==> src/rtl/knn_topk_sorter.sv <==
// Streaming top-K selector for k-NN: keeps the K smallest distances (with labels)
// in an ascending insertion-sorted buffer, then drains them smallest-first.
module knn_topk_sorter #(
    parameter int W      = 16,
    parameter int TYPE_W = 4,
    parameter int K      = 8
) (
    input  logic              clk,
    input  logic              rst_n,
    input  logic              start,
    input  logic              in_valid,
    output logic              in_ready,
    input  logic [W-1:0]      in_dist,
    input  logic [TYPE_W-1:0] in_type,
    input  logic              in_last,
    output logic              out_valid,
    input  logic              out_ready,
    output logic [W-1:0]      out_dist,
    output logic [TYPE_W-1:0] out_type,
    output logic              out_last,
    output logic              busy
);
    localparam int CW = $clog2(K + 1);
    localparam int RW = $clog2(K);

    typedef enum logic [1:0] {IDLE, FILL, DRAIN} state_t;

    state_t            state_q, state_d;
    logic [W-1:0]      dist_q [K];
    logic [W-1:0]      dist_d [K];
    logic [TYPE_W-1:0] type_q [K];
    logic [TYPE_W-1:0] type_d [K];
    logic [K-1:0]      valid_q, valid_d;
    logic [CW-1:0]     count_q, count_d;
    logic [RW-1:0]     rd_q, rd_d;
    logic [K-1:0]      ins, ins_prev;
    logic              accept, last_entry;

    // ins is monotonic over a sorted buffer, so the first set bit is the insertion
    // point and every set bit above it takes the entry from the slot below.
    always_comb begin
        ins = '0;
        for (int unsigned i = 0; i < K; i++) begin
            ins[i] = !valid_q[i] || (in_dist < dist_q[i]);
        end
    end

    assign ins_prev   = {ins[K-2:0], 1'b0};
    assign accept     = (state_q == FILL) && in_valid;
    assign last_entry = (CW'(rd_q) == (count_q - 1'b1));

    always_comb begin
        state_d = state_q;
        count_d = count_q;
        rd_d    = rd_q;
        valid_d = valid_q;
        dist_d  = dist_q;
        type_d  = type_q;
        case (state_q)
            IDLE: begin
                if (start) begin
                    valid_d = '0;
                    count_d = '0;
                    rd_d    = '0;
                    state_d = FILL;
                end
            end
            FILL: begin
                if (accept) begin
                    for (int unsigned i = 1; i < K; i++) begin
                        if (ins_prev[i]) begin
                            dist_d[i]  = dist_q[i-1];
                            type_d[i]  = type_q[i-1];
                            valid_d[i] = valid_q[i-1];
                        end
                    end
                    for (int unsigned i = 0; i < K; i++) begin
                        if (ins[i] && !ins_prev[i]) begin
                            dist_d[i]  = in_dist;
                            type_d[i]  = in_type;
                            valid_d[i] = 1'b1;
                        end
                    end
                    if (count_q < CW'(K)) begin
                        count_d = count_q + 1'b1;
                    end
                    if (in_last) begin
                        state_d = DRAIN;
                    end
                end
            end
            DRAIN: begin
                if (out_ready) begin
                    if (last_entry) begin
                        rd_d    = '0;
                        state_d = IDLE;
                    end else begin
                        rd_d = rd_q + 1'b1;
                    end
                end
            end
            default: state_d = IDLE;
        endcase
    end

    always_ff @(posedge clk or negedge rst_n) begin
        if (!rst_n) begin
            state_q <= IDLE;
            count_q <= '0;
            rd_q    <= '0;
            valid_q <= '0;
            for (int unsigned i = 0; i < K; i++) begin
                dist_q[i] <= '0;
                type_q[i] <= '0;
            end
        end else begin
            state_q <= state_d;
            count_q <= count_d;
            rd_q    <= rd_d;
            valid_q <= valid_d;
            for (int unsigned i = 0; i < K; i++) begin
                dist_q[i] <= dist_d[i];
                type_q[i] <= type_d[i];
            end
        end
    end

    assign in_ready  = (state_q == FILL);
    assign out_valid = (state_q == DRAIN);
    assign out_dist  = out_valid ? dist_q[rd_q] : '0;
    assign out_type  = out_valid ? type_q[rd_q] : '0;
    assign out_last  = out_valid && last_entry;
    assign busy      = (state_q != IDLE);
endmodule

==> config.mk <==
export PLATFORM = ihp-sg13g2
export DESIGN_NAME = knn_topk_sorter
export DESIGN_NICKNAME = d
export VERILOG_FILES = /design/src/rtl/knn_topk_sorter.sv
export SDC_FILE = /design/constraint.sdc
export NUM_CORES = 1
export LEC_CHECK = 0
export BUFFER_PORTS_ARGS = -buffer_cell sg13g2_buf_2
export CAP_MARGIN = 20
export CORE_MARGIN = 30
export CORE_UTILIZATION = 62
export CTS_CLUSTER_DIAMETER = 50
export DETAILED_ROUTE_END_ITERATION = 10
export GPL_TIMING_DRIVEN = 0
export PLACE_DENSITY = 0.82
export RECOVER_POWER = 50
export REMOVE_ABC_BUFFERS = 1
export SLEW_MARGIN = 40
export SYNTH_ARGS = -nofsm -noshare
export SYNTH_HDL_FRONTEND = slang
export SYNTH_SLANG_ARGS = --single-unit
==> constraint.sdc <==
create_clock -name clk -period 3.12 [get_ports clk]
set_clock_uncertainty 0.1 [all_clocks]
set_input_delay 0.312 -clock clk [delete_from_list [all_inputs] [get_ports clk]]
set_output_delay 0.312 -clock clk [all_outputs]
set_load 0.02 [all_outputs]
## Word-level counts from Yosys, hierarchy flattened

Cells that the tools add are included.

| operators by class | value |
|---|---|
| order comparisons | 10 |
| add/subtract/negate cells | 3 |
| bitwise gates (word level) | 1 |
| multiplexer cells | 68 |
| equal/unequal tests | 17 |
| reduce and logical (&&, ||, !) cells | 62 |

Operator list:

| operator | number |
|---|---|
| $mux W16 | 17 |
| $lt A16 B16 Y1 | 8 |
| $mux W4 | 20 |
| $bmux W16 S3 | 1 |
| $reduce_and A4 Y1 | 9 |
| $reduce_and A3 Y1 | 9 |
| $ne A3 B1 Y1 const B | 7 |
| $reduce_bool A2 Y1 | 10 |
| $mux W8 | 2 |
| $pmux W8 S2 | 1 |
| $logic_not A1 Y1 | 15 |
| $mux W1 | 15 |
| $bmux W4 S3 | 1 |
| $ne A2 B1 Y1 const B | 6 |
| $mux W2 | 5 |
| $logic_and A1 B1 Y1 | 9 |
| $mux W3 | 3 |
| $logic_or A1 B1 Y1 | 8 |
| $pmux W4 S2 | 1 |
| $pmux W2 S3 | 1 |
| $pmux W3 S2 | 1 |
| $reduce_and A5 Y1 | 1 |
| $add A4 B1 Y4 const B | 1 |
| $eq A3 B4 Y1 | 1 |
| other kinds (9) | 9 |

| word-level totals | value |
|---|---|
| input bits | 26 |
| output and inout bits | 24 |
| register bits after elaboration | 177 |
| word-level logic and storage cells | 188 |

## Depth between registers and ports, before layout

| depth | value |
|---|---|
| depth in word-level cells | 7 |
| gate-level depth with buffers | 13 |
| mapped depth without buffers | 9 |

## Least setup slack after synthesis

No wires, ideal clock.

| path | value |
|---|---|
| kind | in2reg |
| from | input in_dist[15] |
| to | register dist_q[26] (netlist bit) |
| library setup time | 0.117 ns |
| path buffers | 3 |
| arrival time | 1.603 ns |
| path slack | 1.300 ns |
| stages on the path | 11 |
| required time | 2.903 ns |
| cell sequence | buf_4 xnor2_1 nand3_1 nor4_2 inv_1 or4_1 and4_1 buf_2 o21ai_1 buf_2 a21o_1 |

| between the ends | value |
|---|---|
| cells in the longest elaborated chain, start to end | 6 |
| elaborated cells between the ends (all ways) | 9 |
| those cells by class | order compare: 2; mux: 1; reduce/logical: 6 |

RTL lines:

| what | RTL line | text |
|---|---|---|
| start: declaration | 13 | `input logic [W-1:0] in_dist,` |
| $lt A16 B16 Y1 | 44 | `ins[i] = !valid_q[i] \|\| (in_dist < dist_q[i]);` |
| $logic_or A1 B1 Y1 | 44 |  |
| $logic_not A1 Y1 | 78 | `if (ins[i] && !ins_prev[i]) begin` |
| $logic_and A1 B1 Y1 | 78 |  |
| $reduce_bool A2 Y1 (no source line) | -- |  |
| $reduce_and A3 Y1 (no source line) | -- |  |
| end signal: indexed assignment | 122 | `dist_q[i] <= dist_d[i];` |
| end: declaration | 29 | `logic [W-1:0] dist_q [K];` |

Several ways; a longest one is shown, not always the timed one.
A chain may end at the register's enable or synchronous reset.

## Worst setup path after layout

| path | value |
|---|---|
| from | input in_dist[7] |
| to | register type_q[10] (netlist bit) |

| between the ends | value |
|---|---|
| cells in the longest elaborated chain, start to end | 6 |
| elaborated cells between the ends (all ways) | 9 |
| those cells by class | order compare: 2; mux: 1; reduce/logical: 6 |

RTL lines:

| what | RTL line | text |
|---|---|---|
| $lt A16 B16 Y1 | 44 |  |
| $logic_or A1 B1 Y1 | 44 |  |
| $logic_not A1 Y1 | 78 |  |
| $logic_and A1 B1 Y1 | 78 |  |
| $reduce_bool A2 Y1 (no source line) | -- |  |
| $reduce_and A3 Y1 (no source line) | -- |  |
| end signal: indexed assignment | 123 | `type_q[i] <= type_d[i];` |
| end: declaration | 31 | `logic [TYPE_W-1:0] type_q [K];` |

Several ways; a longest one is shown, not always the timed one.

==> impl_metrics.ini <==
[run_status]
status = finished with violations
violations = max-fanout violations

[die]
fp.dieH_um = 250
tap_cells = 0
die_x_um = 250
io-pin-count = 50
die_area_um2 = 62400
start_util_pct = 62.4
core_area_um2 = 35800
row_count = 50

[sta]
slew_headroom_pct = 80.9
fmax_mhz = 321
drv_fanout = 1
timing.hold.ws_ns = 0.0299
drv_slew = 0
tightest_slew_ns = 0.480
fin_crit_sh_pct = 99.7
setup_viol = 0
rsz0062_at_grt = false
hold_viol = 0
period_minus_slack_ns = 3.11

[detailed_routing]
wl_metal4_um = 7330
drc = 0
detail_route.wirelength_um = 63400
dr_wl_metal3_um = 28700
via_per_inst = 7.55
route.vias.total = 13200
routedWlPerCell_um = 36.3
metal2_length_um = 26800
first_pass_iters = 5
top_layer = Metal5
drtIter0Drc = 1470
antenna_left = 0

[synthesis]
netlist_area_um2 = 22300
synth_cells = 1564
ys_types = 34
ys_seq_elements = 177
ys_seq_area_share_pct = 38.8
yosysWarnings = 1
syn_avg_cell_area_um2 = 14.3

[clock_tree]
htreeDepth = 5
insertion_delay_ns = 0.38
clock-sinks = 177
numCtsBuffers = 49
cts_root_buffer = buf_8
clockBufferDepth = 3
cts_tree = done
path_clk_slew_ns = 0.03

[worst_setup_path]
crit_start = in_dist[7]
crit_type = input port to flip-flop
crit_fanout = 8
reg2reg_from = dist_q[48]$_DFFE_PN0P_
start_kind = input port
cp.required_ns = 3.26
worstPathArrival_ns = 3.25
crit_path_end_kind = flip-flop

[global_routing]
grt_use_total_pct = 13.2
grt_pass1_wl_um = 93900
grt_overflow = 0
grt_max_degree = 17
antenna_found_initial = 0
grt_pass1_vias = 12335

[finish]
diodes = 0
syn2layout_area_growth_pct = 10.6
final_area_um2 = 24700
drive_gt1_share_pct = 5.95
fill_cells = 1682
nNetsFinal = 1761

[placed_design]
port_buffers = 49
placedInstanceArea_um2 = 23100
gp_congestion = 0.479
hpwl_um = 47900

[power_and_ir_drop]
power_density_nw_per_um2 = 496
worst_ir_drop_vdd_v = 0.0120
leakagePower_uw = 0.854

[hold_path]
hold_start = in_valid
hold_path.class = input port to flip-flop

[flow_run]
maxCapViolations = 0
## cell usage in the layout, fill, tap and decap left out, types with 11 or more instances in the layout
cell      count
a221oi_1     47
mux2_1       21
a22oi_1     125
a21oi_1      56
nand2_1     127
nor2_1      174
inv_1       149
nor3_1       12
buf_8        33
buf_2        48
xor2_1       11
nor2b_1      26
buf_1       221
mux4_1       40
dfrbpq_1    177
o21ai_1     181
buf_16       16
nand3_1      93
a21o_1       32
nand2b_1     82
nand4_1      12
xnor2_1      16
## per-stage QoR
step | instances | total power, uW | utilization, % | TNS (ns) | worst slack, ns
floorplan | 1414 | 8110 | - | -10.65 | -0.346
global placement | 1463 | 9470 | 60.1 | -272.62 | -2.44
detailed placement | 1683 | 9710 | 64.5 | -7.28 | -0.219
CTS | 1748 | 12000 | 69.0 | 0 | 0.115
global route | 1748 | 12700 | 69.0 | 0 | 0.000701
finish | 1748 | 12300 | 69.0 | 0 | 0.00933
## routing by layer
layer,vias to the layer above,GRT usage [%]
Metal5,-,0.161
Metal4,58,1.24
Metal3,1027,21.3
Metal2,6100,31.1
Metal1,6015,-
## logic make-up after synthesis
kind of cell              Yosys count  synth area share (%)
xor gates and xnor gates           27                  1.75
muxes                              61                  8.53
DFF                               177                  38.8
and+or+nand+nor                   571                  21.2
buffers and inverters             285                  8.97
AOI/OAI and AO/OA                 443                  20.7
## state kept, by name, summed over array words and instances, names as in the netlist
signal   flops
dist_q     128
type_q      32
valid_q      8
count_q      4
rd_q         3
state_q      2
## synth_stat cells (all sizes together)
cell type / number / area (um2)
o21ai: 181 / 1640
dfrbpq: 177 / 8670
nor2: 175 / 1270
buf: 150 / 1270
inv: 135 / 737
nand2: 128 / 933
a22oi: 125 / 1360
nand3: 93 / 844
nand2b: 82 / 744
a21oi: 58 / 537
a221oi: 47 / 682
mux4: 40 / 1520
a21o: 32 / 406
nor2b: 27 / 249
mux2: 21 / 381
xnor2: 16 / 232
nand4: 12 / 131
nor3: 12 / 109
nor4: 11 / 131
xor2: 11 / 160
and2: 10 / 90.7
or2: 9 / 81.6
nand3b: 4 / 50.8
and4: 3 / 43.5
or4: 3 / 43.5
and3: 2 / 25.4
## critical path, stage by stage
cell      delay, ns
buf_2          0.06
buf_1          0.16
buf_1          0.20
inv_1          0.13
buf_1          0.21
nor2_1         0.08
or4_1          0.21
a22oi_1        0.18
a221oi_1       0.17
nand2_2        0.06
buf_1          0.16
buf_1          0.31
nand2b_1       0.15
buf_1          0.27
buf_1          0.36
o21ai_1        0.12
a22oi_1        0.10
## report_power, final
part	internal (uW)	total (uW)	switching (uW)
clock network	1540	2330	794
registers	4540	5280	741
logic	1830	4640	2810
total	7900	12300	4350
## cell type report
class | instances | area (um2) | area share (%)
clock inverter | 15 | 81.6 | 0.330
multi-input combinational | 1102 | 11700 | 47.2
clock buffer | 49 | 1500 | 6.08
timing repair buffer | 270 | 2060 | 8.32
sequential | 177 | 8670 | 35.1
inverter | 135 | 737 | 2.98
## path summary, 6_finish.rpt
| check | end | slack, ns | cells after the start |
|---|---|---|---|
| max | type_q[10]$_DFFE_PN0P_ | 0.009 | 17 |
| min | state_q[1]$_DFFE_PN0P_ | 0.03 | 3 |
| max reg2reg | type_q[10]$_DFFE_PN0P_ | 0.26 | 13 |
| min reg2reg | type_q[22]$_DFFE_PN0P_ | 0.21 | 2 |
| max in group asynchronous | dist_q[104]$_DFFE_PN0P_ | 2.01 | 4 |
| min in group asynchronous | dist_q[44]$_DFFE_PN0P_ | 0.41 | 3 |
## repair_timing
| action | CTS | global route |
|---|---|---|
| setup buffers | 0 | 0 |
| endpoints found under the hold margin | 1 | 0 |
| setup endpoints to repair | 0 | 25 |
| hold buffers | 1 | 0 |
| resized for setup | 0 | 4 |
(Power assumes the default switching activity.)
